## src/rtl/cache_refill_ctrl_if.sv

```systemverilog
// Handshake and array-write bundle for the cache refill controller: the
// miss request, the AXI4 read address/data channels, the data array word
// write port, the tag store write port and the completion status.
interface cache_refill_ctrl_if #(
  parameter int ADDR_W  = 32,
  parameter int DATA_W  = 32,
  parameter int TAG_W   = 19,
  parameter int INDEX_W = 7
);
  logic               miss_valid;
  logic               miss_ready;
  logic [ADDR_W-1:0]  miss_addr;

  logic               arvalid;
  logic               arready;
  logic [ADDR_W-1:0]  araddr;
  logic [7:0]         arlen;
  logic [2:0]         arsize;
  logic [1:0]         arburst;

  logic               rvalid;
  logic               rready;
  logic [DATA_W-1:0]  rdata;
  logic [1:0]         rresp;
  logic               rlast;

  logic               data_we;
  logic [INDEX_W-1:0] data_index;
  logic [1:0]         data_way;
  logic [3:0]         data_word;
  logic [DATA_W-1:0]  data_wdata;

  logic               tag_we;
  logic [INDEX_W-1:0] tag_index;
  logic [1:0]         tag_way;
  logic [TAG_W-1:0]   tag_new;

  logic               fill_done;
  logic               fill_err;

  // Controller side
  modport master (
    input  miss_valid, miss_addr,
    input  arready,
    input  rvalid, rdata, rresp, rlast,
    output miss_ready,
    output arvalid, araddr, arlen, arsize, arburst,
    output rready,
    output data_we, data_index, data_way, data_word, data_wdata,
    output tag_we, tag_index, tag_way, tag_new,
    output fill_done, fill_err
  );

  // Miss detector / AXI slave / arrays side
  modport slave (
    output miss_valid, miss_addr,
    output arready,
    output rvalid, rdata, rresp, rlast,
    input  miss_ready,
    input  arvalid, araddr, arlen, arsize, arburst,
    input  rready,
    input  data_we, data_index, data_way, data_word, data_wdata,
    input  tag_we, tag_index, tag_way, tag_new,
    input  fill_done, fill_err
  );
endinterface

```

## src/rtl/cache_refill_ctrl.sv

```systemverilog
// Cache refill controller. Accepts one miss at a time, picks the victim way
// from a per-set round-robin counter, fetches the 64-byte line with a single
// 16-beat AXI4 INCR burst, writes each beat straight into the data array and,
// only when the burst was clean, writes the new tag and advances the set's
// round-robin counter.
module cache_refill_ctrl #(
  parameter int ADDR_W   = 32,
  parameter int DATA_W   = 32,
  parameter int TAG_W    = 19,
  parameter int INDEX_W  = 7,
  parameter int OFFSET_W = 6
) (
  input  logic                clk,
  input  logic                rst_n,
  cache_refill_ctrl_if.master bus
);

  localparam int BEATS = (1 << OFFSET_W) / (DATA_W / 8);
  localparam int SETS  = 1 << INDEX_W;

  typedef enum logic [1:0] {
    S_IDLE   = 2'd0,
    S_AR     = 2'd1,
    S_RDATA  = 2'd2,
    S_COMMIT = 2'd3
  } state_t;

  state_t             r_state;
  state_t             w_next;

  logic [TAG_W-1:0]   r_tag;
  logic [INDEX_W-1:0] r_index;
  logic [1:0]         r_way;
  logic [3:0]         r_beat;
  logic               r_err;
  logic [1:0]         r_rr [SETS];

  logic [TAG_W-1:0]   w_miss_tag;
  logic [INDEX_W-1:0] w_miss_index;
  logic               w_accept;
  logic               w_beat_fire;
  logic               w_last_count;
  logic               w_burst_end;
  logic               w_clean_end;
  logic               w_resp_err;
  logic               w_unused_offset;

  assign w_miss_tag      = bus.miss_addr[ADDR_W-1 -: TAG_W];
  assign w_miss_index    = bus.miss_addr[OFFSET_W +: INDEX_W];
  assign w_unused_offset = ^bus.miss_addr[OFFSET_W-1:0];

  assign w_accept     = (r_state == S_IDLE) && bus.miss_valid;
  assign w_beat_fire  = (r_state == S_RDATA) && bus.rvalid;
  assign w_last_count = (r_beat == 4'(BEATS - 1));
  // The burst stops at whichever comes first: the slave's rlast or our 16th beat.
  assign w_burst_end  = bus.rlast || w_last_count;
  // Only a burst whose rlast lands exactly on the 16th beat is well formed.
  assign w_clean_end  = bus.rlast && w_last_count;
  assign w_resp_err   = (bus.rresp != 2'b00);

  // State register
  always_ff @(posedge clk or negedge rst_n) begin
    if (!rst_n) r_state <= S_IDLE;
    else        r_state <= w_next;
  end

  // Next-state logic
  always_comb begin
    w_next = r_state;
    case (r_state)
      S_IDLE:   if (bus.miss_valid) w_next = S_AR;
      S_AR:     if (bus.arready)    w_next = S_RDATA;
      S_RDATA:  if (w_beat_fire && w_burst_end) w_next = S_COMMIT;
      S_COMMIT: w_next = S_IDLE;
      default:  w_next = S_IDLE;
    endcase
  end

  // Capture the request, count beats and accumulate the sticky error flag
  always_ff @(posedge clk or negedge rst_n) begin
    if (!rst_n) begin
      r_tag   <= '0;
      r_index <= '0;
      r_way   <= '0;
      r_beat  <= '0;
      r_err   <= 1'b0;
    end else begin
      if (w_accept) begin
        r_tag   <= w_miss_tag;
        r_index <= w_miss_index;
        r_way   <= r_rr[w_miss_index];
      end
      if (w_beat_fire) begin
        r_beat <= r_beat + 4'd1;
        r_err  <= r_err | w_resp_err | (w_burst_end & ~w_clean_end);
      end
      if (r_state == S_COMMIT) begin
        r_beat <= '0;
        r_err  <= 1'b0;
      end
    end
  end

  // Per-set round-robin victim counters; only a clean fill advances its set
  always_ff @(posedge clk or negedge rst_n) begin
    if (!rst_n) begin
      for (int i = 0; i < SETS; i++) r_rr[i] <= 2'd0;
    end else if ((r_state == S_COMMIT) && !r_err) begin
      r_rr[r_index] <= r_rr[r_index] + 2'd1;
    end
  end

  assign bus.miss_ready = (r_state == S_IDLE);

  assign bus.arvalid = (r_state == S_AR);
  assign bus.araddr  = {r_tag, r_index, {OFFSET_W{1'b0}}};
  assign bus.arlen   = 8'(BEATS - 1);
  assign bus.arsize  = 3'($clog2(DATA_W / 8));
  assign bus.arburst = 2'b01;

  assign bus.rready  = (r_state == S_RDATA);

  assign bus.data_we    = w_beat_fire;
  assign bus.data_index = r_index;
  assign bus.data_way   = r_way;
  assign bus.data_word  = r_beat;
  assign bus.data_wdata = bus.rdata;

  assign bus.tag_we    = (r_state == S_COMMIT) && !r_err;
  assign bus.tag_index = r_index;
  assign bus.tag_way   = r_way;
  assign bus.tag_new   = r_tag;

  assign bus.fill_done = (r_state == S_COMMIT);
  assign bus.fill_err  = (r_state == S_COMMIT) && r_err;

endmodule

```

## src/flat_wrapper.sv

```systemverilog
// flat-port wrapper written by rule: the top's interface ports become plain ports
module cache_refill_ctrl_flat 
#(
  parameter int ADDR_W   = 32,
  parameter int DATA_W   = 32,
  parameter int TAG_W    = 19,
  parameter int INDEX_W  = 7,
  parameter int OFFSET_W = 6
)
  (clk, rst_n, bus_miss_valid, bus_miss_addr, bus_arready, bus_rvalid, bus_rdata, bus_rresp, bus_rlast, bus_miss_ready, bus_arvalid, bus_araddr, bus_arlen, bus_arsize, bus_arburst, bus_rready, bus_data_we, bus_data_index, bus_data_way, bus_data_word, bus_data_wdata, bus_tag_we, bus_tag_index, bus_tag_way, bus_tag_new, bus_fill_done, bus_fill_err);
  cache_refill_ctrl_if #(.ADDR_W(ADDR_W), .DATA_W(DATA_W), .TAG_W(TAG_W), .INDEX_W(INDEX_W)) bus_i ();
  input  logic clk;
  input  logic rst_n;
  input wire logic [$bits(bus_i.miss_valid)-1:0] bus_miss_valid;
  input wire logic [$bits(bus_i.miss_addr)-1:0] bus_miss_addr;
  input wire logic [$bits(bus_i.arready)-1:0] bus_arready;
  input wire logic [$bits(bus_i.rvalid)-1:0] bus_rvalid;
  input wire logic [$bits(bus_i.rdata)-1:0] bus_rdata;
  input wire logic [$bits(bus_i.rresp)-1:0] bus_rresp;
  input wire logic [$bits(bus_i.rlast)-1:0] bus_rlast;
  output wire logic [$bits(bus_i.miss_ready)-1:0] bus_miss_ready;
  output wire logic [$bits(bus_i.arvalid)-1:0] bus_arvalid;
  output wire logic [$bits(bus_i.araddr)-1:0] bus_araddr;
  output wire logic [$bits(bus_i.arlen)-1:0] bus_arlen;
  output wire logic [$bits(bus_i.arsize)-1:0] bus_arsize;
  output wire logic [$bits(bus_i.arburst)-1:0] bus_arburst;
  output wire logic [$bits(bus_i.rready)-1:0] bus_rready;
  output wire logic [$bits(bus_i.data_we)-1:0] bus_data_we;
  output wire logic [$bits(bus_i.data_index)-1:0] bus_data_index;
  output wire logic [$bits(bus_i.data_way)-1:0] bus_data_way;
  output wire logic [$bits(bus_i.data_word)-1:0] bus_data_word;
  output wire logic [$bits(bus_i.data_wdata)-1:0] bus_data_wdata;
  output wire logic [$bits(bus_i.tag_we)-1:0] bus_tag_we;
  output wire logic [$bits(bus_i.tag_index)-1:0] bus_tag_index;
  output wire logic [$bits(bus_i.tag_way)-1:0] bus_tag_way;
  output wire logic [$bits(bus_i.tag_new)-1:0] bus_tag_new;
  output wire logic [$bits(bus_i.fill_done)-1:0] bus_fill_done;
  output wire logic [$bits(bus_i.fill_err)-1:0] bus_fill_err;
  assign bus_i.miss_valid = bus_miss_valid;
  assign bus_i.miss_addr = bus_miss_addr;
  assign bus_i.arready = bus_arready;
  assign bus_i.rvalid = bus_rvalid;
  assign bus_i.rdata = bus_rdata;
  assign bus_i.rresp = bus_rresp;
  assign bus_i.rlast = bus_rlast;
  assign bus_miss_ready = bus_i.miss_ready;
  assign bus_arvalid = bus_i.arvalid;
  assign bus_araddr = bus_i.araddr;
  assign bus_arlen = bus_i.arlen;
  assign bus_arsize = bus_i.arsize;
  assign bus_arburst = bus_i.arburst;
  assign bus_rready = bus_i.rready;
  assign bus_data_we = bus_i.data_we;
  assign bus_data_index = bus_i.data_index;
  assign bus_data_way = bus_i.data_way;
  assign bus_data_word = bus_i.data_word;
  assign bus_data_wdata = bus_i.data_wdata;
  assign bus_tag_we = bus_i.tag_we;
  assign bus_tag_index = bus_i.tag_index;
  assign bus_tag_way = bus_i.tag_way;
  assign bus_tag_new = bus_i.tag_new;
  assign bus_fill_done = bus_i.fill_done;
  assign bus_fill_err = bus_i.fill_err;
  cache_refill_ctrl #(.ADDR_W(ADDR_W), .DATA_W(DATA_W), .TAG_W(TAG_W), .INDEX_W(INDEX_W), .OFFSET_W(OFFSET_W)) u_core (.clk(clk), .rst_n(rst_n), .bus(bus_i));
endmodule
```

## config.mk

```make
export PLATFORM = asap7
export DESIGN_NAME = cache_refill_ctrl_flat
export DESIGN_NICKNAME = d
export VERILOG_FILES = /design/src/rtl/cache_refill_ctrl_if.sv /design/src/rtl/cache_refill_ctrl.sv /design/src/flat_wrapper.sv
export SDC_FILE = /design/constraint.sdc
export NUM_CORES = 1
export LEC_CHECK = 0
export BUFFER_PORTS_ARGS = -buffer_cell BUFx2_ASAP7_75t_R
export CELL_PAD_IN_SITES_DETAIL_PLACEMENT = 1
export CELL_PAD_IN_SITES_GLOBAL_PLACEMENT = 1
export CORE_MARGIN = 1.2
export CORE_UTILIZATION = 30
export CORNER = WC
export DETAILED_ROUTE_END_ITERATION = 16
export PLACE_DENSITY_LB_ADDON = 0.1
export REMOVE_ABC_BUFFERS = 1
export SYNTH_ARGS = -nofsm -noshare
export SYNTH_HDL_FRONTEND = slang
export SYNTH_SLANG_ARGS = --single-unit
```

## constraint.sdc

```tcl
# times in ps, capacitances in fF
create_clock -name clk -period 600 [get_ports clk]
set_input_delay 120 -clock clk [delete_from_list [all_inputs] [get_ports clk]]
set_output_delay 120 -clock clk [all_outputs]
set_load 1 [all_outputs]
```

Yosys cells after proc, flatten, opt, wreduce, memory -nomap -nowiden
Index checks and enable logic that the tools add are counted.
Word-level totals
  register bits: 291
  input bits: 72
  word-level logic and storage cells: 182
Operators by class
  add/sub/neg operators: 2
  magnitude comparators: 3
  equal/unequal tests: 7
  muxes and demuxes: 17
  bitwise operators: 6
  reductions and logical operators: 13
Operator list (count)
  256-bit bitwise mux: 1
  2-bit binary-select mux with 7-bit select: 2
  8-bit >= comparator (second input constant): 2
  2-bit two-way mux: 8
  7-bit NOT with 8-bit output: 2
  2-bit demux with 7-bit select: 1
  8-bit by 1-bit < comparator with 1-bit output (second input constant): 1
  4-bit two-way mux: 2
  2-bit one-hot mux with 4 select lines: 1
  1-bit logical AND: 7
  4-bit by 1-bit adder with 4-bit output (second input constant): 1
  2-bit equality test (second input constant): 2
  4-bit equality test (second input constant): 1
  2-bit != test (second input constant): 2
  2-bit nonzero test: 2
  3-bit AND reduction: 1
  2-bit by 1-bit adder with 2-bit output (second input constant): 1
  2-bit by 1-bit equality test with 1-bit output (second input constant): 1
  2-bit zero test: 1
  1-bit two-way mux: 2
  2-bit by 1-bit != test with 1-bit output (second input constant): 1
  1-bit bitwise OR: 2
  1-bit AND: 1
  1-bit zero test: 1
  2 further kinds: 2

Logic depth before layout (Yosys ltp)
Gate-level depths: netlist of run 1.
  depth in word-level cells: 7
  depth in mapped cells: 12
  mapped depth without buffers: 8

Worst setup path before layout of run 1
Ideal clock, no wire load.
  path kind: flip-flop to flip-flop
  start: register u_core.r_index[0] (netlist: u_core.bus.data_index[0])
  end: register u_core.r_rr[153] (netlist bit)
  setup time: 34.8 ps
  data arrival time: 632.8 ps
  data required time: 565.2 ps
  setup slack: -67.6 ps
  cell stages (with the launch flop): 13
  path through: DFFASRHQNx1 -> BUFx6f -> BUFx4f -> BUFx2 -> OA211x2 -> AO21x1 -> AO21x1 -> OR5x1 -> NAND3x1 -> AND3x2 -> BUFx6f -> BUFx4f -> OA31x2
On the way
  word-level cells in the longest chain between the ends: 6
  elaborated cells between the ends (all ways): 11
  classes of those cells: add/sub: 1; order compare: 2; mux: 6; bitwise: 1; reduce/logical: 1
RTL lines
  from (decl): line cache_refill_ctrl.sv:32  | logic [INDEX_W-1:0] r_index;
  from (signal assigned): line cache_refill_ctrl.sv:90  | r_index <= w_miss_index;
  7-bit NOT with 8-bit output (not written as such) *: line cache_refill_ctrl.sv:109  | r_rr[r_index] <= r_rr[r_index] + 2'd1;
  2-bit binary-select mux with 7-bit select (tied with other cells): line cache_refill_ctrl.sv:109
  2-bit two-way mux (not written as such) / 1-bit logical AND (equally long branches): line cache_refill_ctrl.sv:109
  2-bit two-way mux (not written as such): line cache_refill_ctrl.sv:109
  2-bit by 1-bit adder with 2-bit output / 2-bit demux with 7-bit select (equally long branches): line cache_refill_ctrl.sv:109
  256-bit bitwise mux *: line cache_refill_ctrl.sv:109
  to (signal, indexed assignment): line cache_refill_ctrl.sv:109
  to (decl): line cache_refill_ctrl.sv:36  | logic [1:0] r_rr [SETS];
Mark *: on every way between the ends. The rest lies on a longest branch, timed or not. The select of a mux whose other input is x is not followed.
A chain may end at the register's enable or synchronous reset.

Worst setup path in the final report of run 1
  start: register u_core.r_index[0] (netlist: u_core.bus.data_index[0])
  end: register u_core.r_rr[13] (netlist bit)
The elaborated chain is that of the path after synthesis.

==> impl_results.md, run 1 <==
- Setup violators final: around 260
- H-Tree Depth: 1
- Total GRT Usage: 0.103
- Largest family of logic cells by synthesized area: compound AO/OA/AOI/OAI gates
- Post-synthesis simple-gate area fraction: 0.222
- Top cell type's share of synthesized area: 0.362
- Worst min-delay path startpoint: bus_arready
- Area Overhead vs Synth: 20.1%
- Die Area: ~0.0012 mm²
- R2r endpoint: u_core.r_rr[13]
- Reg2reg path depth: 14
- Worst path arrival time: ~830 ps
- Initial Utilization: 0.303
- Row count: between 100 and 150
- Drt pass-1 iters: 4
- Crit-path max FO: 8
- Total number of vias: around 25000
- CTS tree: built
- Final Cycle Share: 1.22
- Commonest cells in the netlist: NAND2x1, DFFASRHQNx1, BUFx2
- DPL Wire Length: 7290 µm
- Endpoint, Worst Hold: u_core.r_state[1]
- Die Width: between 30 and 40 µm
- Worst Hold Depth: 2
- Max Slew Vio Count: 0
- Synth Register Bits: about 290
- Max frequency: ~1400 MHz
- Async set-reset flop share out of synthesis: 1.00
- Area contributors post-synth: DFFASRHQNx1, NAND2x1, OA211x2, OA31x2, BUFx2
- Largest net degree at the start of global routing: between 60 and 70
- GR Overflow Total: 0
- Max Cap Viol: 0
- Mapped cell area: about 300 µm²
- Total CTS buffers: 22
- WL/cell: 3.27 µm
- Maximum VDD drop: 0.00434 V
- Pleak: around 4300 nW
- Vias per inst: around 7.8
- Min Clock Period, post-route: roughly 730 ps
- Final Hold Viols: 0
- Worst path required time: between 600 and 700 ps
- Compound-Gate Fraction of Synth Area: 0.302
- CP Class: reg -> reg
- Routed Antenna Nets: 0
- Share of post-route cells with drive strength above 1: 0.367
- CTS sink count: 291
- Setup crit start kind: register
- Adder-Cell Fraction of Synth Area: 0
- Post-synth top flop: DFFASRHQNx1
- First-pass GRT wire length: approximately 15000 µm
- Setup ws final: -135 ps
- Slew headroom: 0.358
- Power density cells: between 8000 and 9000 mW/mm²
- Hold Crit Class: in -> reg
- Worst Clk Skew: ~16 ps
- Buffers on Ports: around 110
- Clock Tree Buf Depth: 3
- Violated checks: negative setup slack
- Slew @ Worst Pin: between 200 and 250 ps
- Status: finished with violations
- Number of global-route vias before repair: about 22000
- Routed WL: about 10000 µm
- RR Startpoint: u_core.bus.data_index[0]
- Flop2flop setup slack: -135 ps
- Post-Syn Instances: approximately 2300
- Root buf cell: BUFx8
- Total power: 2.93 mW
- Final Util: 0.364
- Sequential-to-total area share from yosys stat: 0.362
- Number of library cell types mapped by synthesis: 32
- First DRT Iteration DRCs: 553
- Drt drc: 0
- Crit. End Element: register
- Top-count cell post-synth: NAND2x1
- RSZ-0062 raised after global routing: yes
- GPL Wtd Cong: approximately 0.6
- Core area: about 0.001 mm²
- Ys Warns: 1
- Die height: 34.2 µm
- Area leader, netlist: DFFASRHQNx1
- Net count, final: slightly below 3000
- Worst skew pair latency: approximately 140 ps
- Syn avg cell area: ~0.13 µm²
- N_diodes: 0
- I/O pins: about 200
- XOR/XNOR Fraction of Synth Area: 0.000527
- Worst-path clk slew: approximately 22 ps
-- report_power, final --
group          internal [mW]  total [mW]  switching [mW]
clock network          0.228       0.417           0.190
registers              0.449       0.511          0.0612
logic                  0.950        2.00            1.05
total                   1.63        2.93            1.30
-- state kept, by name, summed over array words and instances, names as in the netlist --
signal                 count
u_core.bus.data_index      7
u_core.bus.data_way        2
u_core.bus.data_word       4
u_core.bus.tag_new        19
u_core.r_err               1
u_core.r_rr              256
u_core.r_state             2
-- worst max-delay path by stage --
stage / startpoint / end / slack, ps / cells after the start
4_1_cts: u_core.bus.data_index[0] / u_core.r_rr[3] / -119 / 14
6_report: u_core.bus.data_index[0] / u_core.r_rr[13] / -135 / 14
3_5_place_dp: u_core.bus.data_index[2] / u_core.r_rr[157] / -129 / 13
5_1_grt: u_core.bus.data_index[0] / u_core.r_rr[1] / -145 / 14
3_3_place_gp: u_core.bus.data_index[2] / u_core.r_rr[151] / -129 / 13
2_1_floorplan: u_core.bus.data_index[2] / u_core.r_rr[27] / -2862 / 8
-- layout make-up --
| class | instances | area, µm² |
|---|---|---|
| multi-input cells | 1484 | 160 |
| flip-flops and latches | 291 | 110 |
| well taps | 293 | 8.54 |
| fillers | 5952 | 639 |
| clock inverters | 10 | 1.15 |
| tie cells | 310 | 13.6 |
| clock buffers | 30 | 8.05 |
| inverters | 234 | 10.4 |
| repair buffers | 543 | 53.2 |
-- layer usage --
layer	vias up	global-route usage	wire, µm
M7	-	0.0000471	0
M6	8	0.00415	43
M5	40	0.0100	137
M4	147	0.0184	728
M3	1133	0.211	5080
M2	15000	0.255	4460
M1	8708	-	-
-- per-stage QoR --
| stage | hold WS (ps) | std cells | TNS [ps] | cell area, µm² | worst slack [ps] |
|---|---|---|---|---|---|
| 2_1_floorplan | 81.0 | 2319 | -559328 | 294 | -2862 |
| 3_3_place_gp | 84.1 | 3127 | -28785 | 347 | -129 |
| 3_5_place_dp | 84.2 | 3127 | -29650 | 347 | -129 |
| 4_1_cts | 11.5 | 3196 | -27340 | 364 | -119 |
| 5_1_grt | 10.1 | 3195 | -33805 | 365 | -145 |
| 6_report | 19.4 | 3195 | -30755 | 365 | -135 |
-- timing repair --
action                                  in CTS  in global routing
hold buffers                                 1                  0
gates resized for setup                     92                 13
gates cloned                                 9                  0
setup buffers                               20                  0
hold endpoints to repair                     2                  0
endpoints found under the setup margin     256                256
pin swaps                                   11                  1
-- worst max-delay path: stages (launching register included) --
cell and delay, ps:
DFFASRHQNx1 97, BUFx6f 41, BUFx6f 36, BUFx12f 31, NAND2x1 12, OA211x2 53
OR3x1 46, AO33x2 61, OA211x2 56, OR4x1 71, AOI21x1 37, BUFx6f 38
BUFx12f 33, BUFx12f 34, OA31x2 39
-- logic make-up (layout without fill, tap and decap cells) --
logic type / after synthesis / after routing
compound gates: 713 / 713
simple gates: 770 / 770
buf+inv: 541 / 817
flops: 291 / 291
xor+xnor: 1 / 1
other cells: 2 / 310
-- cells in the final DEF (no fill, tap or decap), drive strengths merged --
master     instances
TIEHI            297
AOI21            129
OAI21              3
AOI22              1
OA31             128
AO21             157
OA211            250
OR5                4
OA33              10
AO33               8
AOI211             1
XOR2               1
NAND3              1
AND3             177
BUF              573
AND2              46
OR3              101
OR2                2
TIELO             13
DFFASRHQN        291
INV              243
CKINVDC            1
NAND2            419
AO31               1
OR4                2
NOR2              11
AND4               7
OA21              25
Power figures use the tool's default switching activity.
==> inputs of run 2 (changes only) <==
--- a/config.mk
+++ b/config.mk
@@ -14,6 +14,8 @@
 export DETAILED_ROUTE_END_ITERATION = 16
 export PLACE_DENSITY_LB_ADDON = 0.1
 export REMOVE_ABC_BUFFERS = 1
+export SKIP_CTS_REPAIR_TIMING = 1
+export SLEW_MARGIN = 10
 export SYNTH_ARGS = -nofsm -noshare
 export SYNTH_HDL_FRONTEND = slang
 export SYNTH_SLANG_ARGS = --single-unit
==> impl_results.md, run 2 (synthesized netlist as in run 1, its figures left out) <==
- Status: finished with violations
- Violated checks: negative setup slack
- GPL Wtd Cong: ~0.6
- Flop2flop setup slack: -136 ps
- First DRT Iteration DRCs: a little over 500
- Worst Clk Skew: about 16 ps
- Sw Share: 0.436
- Drt drc: 0
- Worst path required time: approximately 700 ps
- Slew @ Worst Pin: between 200 and 250 ps
- Number of flip-flops in the largest register: 256
- RSZ-0062 raised after global routing: yes
- Drt pass-1 iters: 4
- Net count, final: between 2000 and 3000
- Die Area: 0.00117 mm²
- Hold Crit Class: in -> async
- M4 Resource Use GR: 0.0181
- Cells after DPL: ~3100
- Slew headroom: 0.293
- Setup ws final: -136 ps
- Largest net degree at the start of global routing: 66
- Fin cells: between 3000 and 4000
- Pleak: approximately 4400 nW
- H-Tree Depth: 1
- Maximum VDD drop: between 0.004 and 0.005 V
- Final Hold Viols: 0
- Sequential cell fraction of total power: 0.174
- Row count: roughly 120
- Setup TNS: -30756 ps
- Die height: approximately 34 µm
- Vias per inst: ~7.8
- N_diodes: 0
- Commonest non-fill, non-tap cell in the layout: NAND2x1
- Routed Antenna Nets: 0
- Total GRT Usage: 0.100
- Global routing usage on M2: 0.250
- Grt M3 use: 0.205
- Max Slew Vio Count: 0
- Sw power: approximately 1.3 mW
- Clock power frac: 0.142
- Power density cells: about 8000 mW/mm²
- CP Class: reg -> reg
- Crit. End Element: register
- First-pass GRT wire length: about 15000 µm
- Gr busiest metal: M2
- DPL Wire Length: roughly 7300 µm
- Most flop-heavy register: u_core.r_rr
- I/O pins: just under 200
- Buffers on Ports: 107
- Initial Utilization: 0.303
- Worst-path clk slew: 23 ps
- Final Util: 0.364
- Routed WL: a little over 10000 µm
- CTS sink count: about 290
- Internal power: about 1.7 mW
- Setup crit start kind: register
- Comb power frac: 0.685
- Total number of vias: 24900
- Total CTS buffers: 22
- Crit-path max FO: 14
- Max Cap Viol: 0
- GR Overflow Total: 0
- Commonest cells after routing, fill and taps aside: NAND2x1, BUFx2, TIEHIx1, DFFASRHQNx1, OA211x2
- Worst skew pair latency: around 140 ps
- Clock Tree Buf Depth: 3
- Reg2reg path depth: 14
- WL/cell: about 3.2 µm
- Root buf cell: BUFx8
- Max frequency: around 1400 MHz
- Worst path arrival time: between 800 and 900 ps
- Number of global-route vias before repair: 22100
- CTS tree: built
- Die Width: approximately 34 µm
- Min Clock Period, post-route: roughly 740 ps
- Setup violators final: about 260
- Area Overhead vs Synth: 20.3%
- Core area: around 0.0010 mm²
- Share of post-route cells with drive strength above 1: 0.366
- Final Cycle Share: 1.23
==> run 2: layout make-up <==
type / instances / area, µm²
Fill cell: 5950 / 639
Multi-Input combinational cell: 1484 / 160
Sequential cell: 291 / 110
Timing Repair Buffer: 543 / 54.0
Tie cell: 310 / 13.6
Inverter: 234 / 10.4
Tap cell: 293 / 8.54
Clock buffer: 30 / 8.05
Clock inverter: 10 / 1.15
==> run 2: power by group through the flow <==
| stage | clock network, mW | registers (mW) | logic, mW |
|---|---|---|---|
| 2_1_floorplan | 0 | 0.577 | 0.769 |
| 3_3_place_gp | 0 | 0.517 | 1.67 |
| 3_5_place_dp | 0 | 0.517 | 1.68 |
| 4_1_cts | 0.424 | 0.511 | 1.68 |
| 5_1_grt | 0.439 | 0.516 | 2.09 |
| 6_report | 0.417 | 0.510 | 2.01 |
==> run 2: routing by layer <==
metal,share of wire,vias up,wire [µm]
M7,0,-,0
M2,0.43,14900,4410
M1,-,8708,-
M6,0.0042,8,43
M5,0.014,40,142
M4,0.068,147,701
M3,0.49,1076,5010
==> run 2: worst max-delay path, cell delays in order (launching register included) <==
cell and delay [ps]:
DFFASRHQNx1 87, BUFx6f 38, BUFx12f 31, BUFx6f 35, NAND2x1 23, OA211x2 56
OR3x1 48, AO33x2 58, OA211x2 54, OR4x1 72, BUFx3 38, AND3x4 48
BUFx12f 38, BUFx12f 38, OA31x2 36
==> run 2: per-stage QoR <==
step / worst slack [ps] / hold slack (ps) / area [µm²] / power, mW
6_report: -136 / 17.1 / 366 / 2.94
2_1_floorplan: -2862 / 81.0 / 294 / 1.35
5_1_grt: -141 / 10.2 / 366 / 3.04
4_1_cts: -139 / -1.38 / 357 / 2.62
3_3_place_gp: -129 / 84.1 / 347 / 2.18
3_5_place_dp: -129 / 84.2 / 347 / 2.19
==> run 2: worst paths after layout <==
check,endpoint,start
max reg2reg,u_core.r_rr[79],u_core.bus.data_index[0]
max in group asynchronous,u_core.r_rr[231],rst_n
min reg2reg,u_core.r_rr[124],u_core.r_rr[124]
max,u_core.r_rr[79],u_core.bus.data_index[0]
min in group clk,u_core.r_state[1],bus_arready
min,u_core.r_rr[12],rst_n
==> inputs of run 3 (changes only) <==
--- a/config.mk
+++ b/config.mk
@@ -19,3 +19,4 @@
 export SYNTH_ARGS = -nofsm -noshare
 export SYNTH_HDL_FRONTEND = slang
 export SYNTH_SLANG_ARGS = --single-unit
+export TNS_END_PERCENT = 5
==> impl_results.md, run 3 (synthesized netlist as in run 1, its figures left out) <==
- Area Overhead vs Synth: 19.6%
- Total CTS buffers: 22
- Comb power frac: 0.675
- H-Tree Depth: 1
- Initial Utilization: 0.303
- Internal power: 1.58 mW
- Slew @ Worst Pin: between 200 and 250 ps
- Crit-path max FO: 14
- Number of flip-flops in the largest register: approximately 260
- Routed WL: 10300 µm
- First DRT Iteration DRCs: roughly 490
- I/O pins: about 200
- First-pass GRT wire length: between 10000 and 15000 µm
- Setup TNS: -30486 ps
- CP Class: reg -> reg
- Buffers on Ports: about 110
- Status: finished with violations
- Power density cells: around 7800 mW/mm²
- Net count, final: approximately 3000
- Sequential Area: about 110 µm²
- Die Area: between 0.001 and 0.0015 mm²
- Flop2flop setup slack: -135 ps
- Largest net degree at the start of global routing: 66
- Core area: around 0.0010 mm²
- Total GRT Usage: 0.100
- Maximum VDD drop: between 0.004 and 0.005 V
- Worst path required time: approximately 700 ps
- Max Slew Vio Count: 0
- Commonest cells after routing, fill and taps aside: NAND2x1, BUFx2, TIEHIx1, DFFASRHQNx1, OA211x2
- Crit. End Element: register
- Clock Tree Buf Depth: 3
- GR Overflow Total: 0
- Hold Crit Class: in -> async
- Max Cap Viol: 0
- Final Util: 0.362
- DPL Wire Length: about 7300 µm
- Filler cells: between 5000 and 6000
- WL/cell: about 3.2 µm
- Worst skew pair latency: around 140 ps
- Violated checks: negative setup slack
- Area of the multi-input gates: between 150 and 200 µm²
- Sequential cell fraction of total power: 0.179
- Vias per inst: about 7.8
- Worst-path clk slew: ~23 ps
- Slew headroom: 0.263
- Row count: ~120
- Commonest non-fill, non-tap cell in the layout: NAND2x1
- Placed cell area: 347 µm²
- Die height: 34.2 µm
- RR Startpoint: u_core.bus.data_index[0]
- R2r endpoint: u_core.r_rr[9]
- N_diodes: 0
- Sw power: 1.26 mW
- Setup ws final: -135 ps
- Final Cycle Share: 1.22
- Reg2reg path depth: 14
- Routed Antenna Nets: 0
- Drt drc: 0
- Setup violators final: about 260
- CTS tree: built
- Root buf cell: BUFx8
- Most flop-heavy register: u_core.r_rr
- Drt pass-1 iters: 4
- Share of post-route cells with drive strength above 1: 0.365
- Setup crit start kind: register
- Worst Clk Skew: between 15 and 20 ps
- Final instance area: ~360 µm²
- Clock power frac: 0.146
- Worst path arrival time: about 830 ps
- Max frequency: 1360 MHz
- Pleak: roughly 4300 nW
- Sw Share: 0.443
- Total number of vias: 24900
- RSZ-0062 raised after global routing: yes
- Fin cells: ~3200
- Die Width: approximately 34 µm
- CTS sink count: between 200 and 300
- GPL Wtd Cong: 0.586
- Final Hold Viols: 0
- Min Clock Period, post-route: 735 ps
- Number of global-route vias before repair: between 20000 and 25000
- Cells after DPL: around 3100
## run 3: worst max-delay path: stages (launching register included)
cell and delay [ps]:
DFFASRHQNx1 87, BUFx6f 38, BUFx12f 31, BUFx6f 36, NAND2x1 22, OA211x2 56, OR3x1 48, AO33x2 58
OA211x2 54, OR4x1 72, AOI21x1 39, BUFx6f 39, BUFx12f 32, BUFx12f 32, OA31x2 39
## run 3: metrics by stage
stage          total power, mW  setup WS (ps)  hold WS, ps
2_1_floorplan             1.35          -2862         81.0
3_3_place_gp              2.18           -129         84.1
3_5_place_dp              2.19           -129         84.2
4_1_cts                   2.62           -139        -1.38
5_1_grt                   2.95           -140         10.1
6_report                  2.85           -135         16.7
## run 3: layout make-up
type                       count  share of cell area
clock buffer                  30              0.0221
tap                          293              0.0235
clock inverter                10             0.00316
timing repair buffer         540               0.143
inverter                     234              0.0286
multi-input combinational   1484               0.439
sequential                   291               0.303
tie                          310              0.0373
## run 3: routing by layer
layer | wire length, µm | track usage | vias to the layer above
M7 | 0 | 0.0000471 | -
M2 | 4420 | 0.250 | 14900
M5 | 138 | 0.0100 | 42
M1 | - | - | 8702
M4 | 685 | 0.0181 | 139
M6 | 43 | 0.00415 | 8
M3 | 5000 | 0.205 | 1041
## run 3: worst max-delay path by stage
| stage | from | end | cells past startpoint |
|---|---|---|---|
| after floorplan | u_core.bus.data_index[2] | u_core.r_rr[27] | 8 |
| after global placement | u_core.bus.data_index[2] | u_core.r_rr[151] | 13 |
| after detailed placement | u_core.bus.data_index[2] | u_core.r_rr[157] | 13 |
| after CTS | u_core.bus.data_index[0] | u_core.r_rr[31] | 12 |
| after global routing | u_core.bus.data_index[2] | u_core.r_rr[1] | 13 |
| final | u_core.bus.data_index[0] | u_core.r_rr[9] | 14 |
## run 3: power groups by stage
| stage | sequential (mW) | clock, mW | combinational (mW) |
|---|---|---|---|
| CTS | 0.511 | 0.424 | 1.68 |
| finish | 0.510 | 0.416 | 1.92 |
| detailed placement | 0.517 | 0 | 1.68 |
| global placement | 0.517 | 0 | 1.67 |
| floorplan | 0.577 | 0 | 0.769 |
| global route | 0.516 | 0.439 | 2.00 |
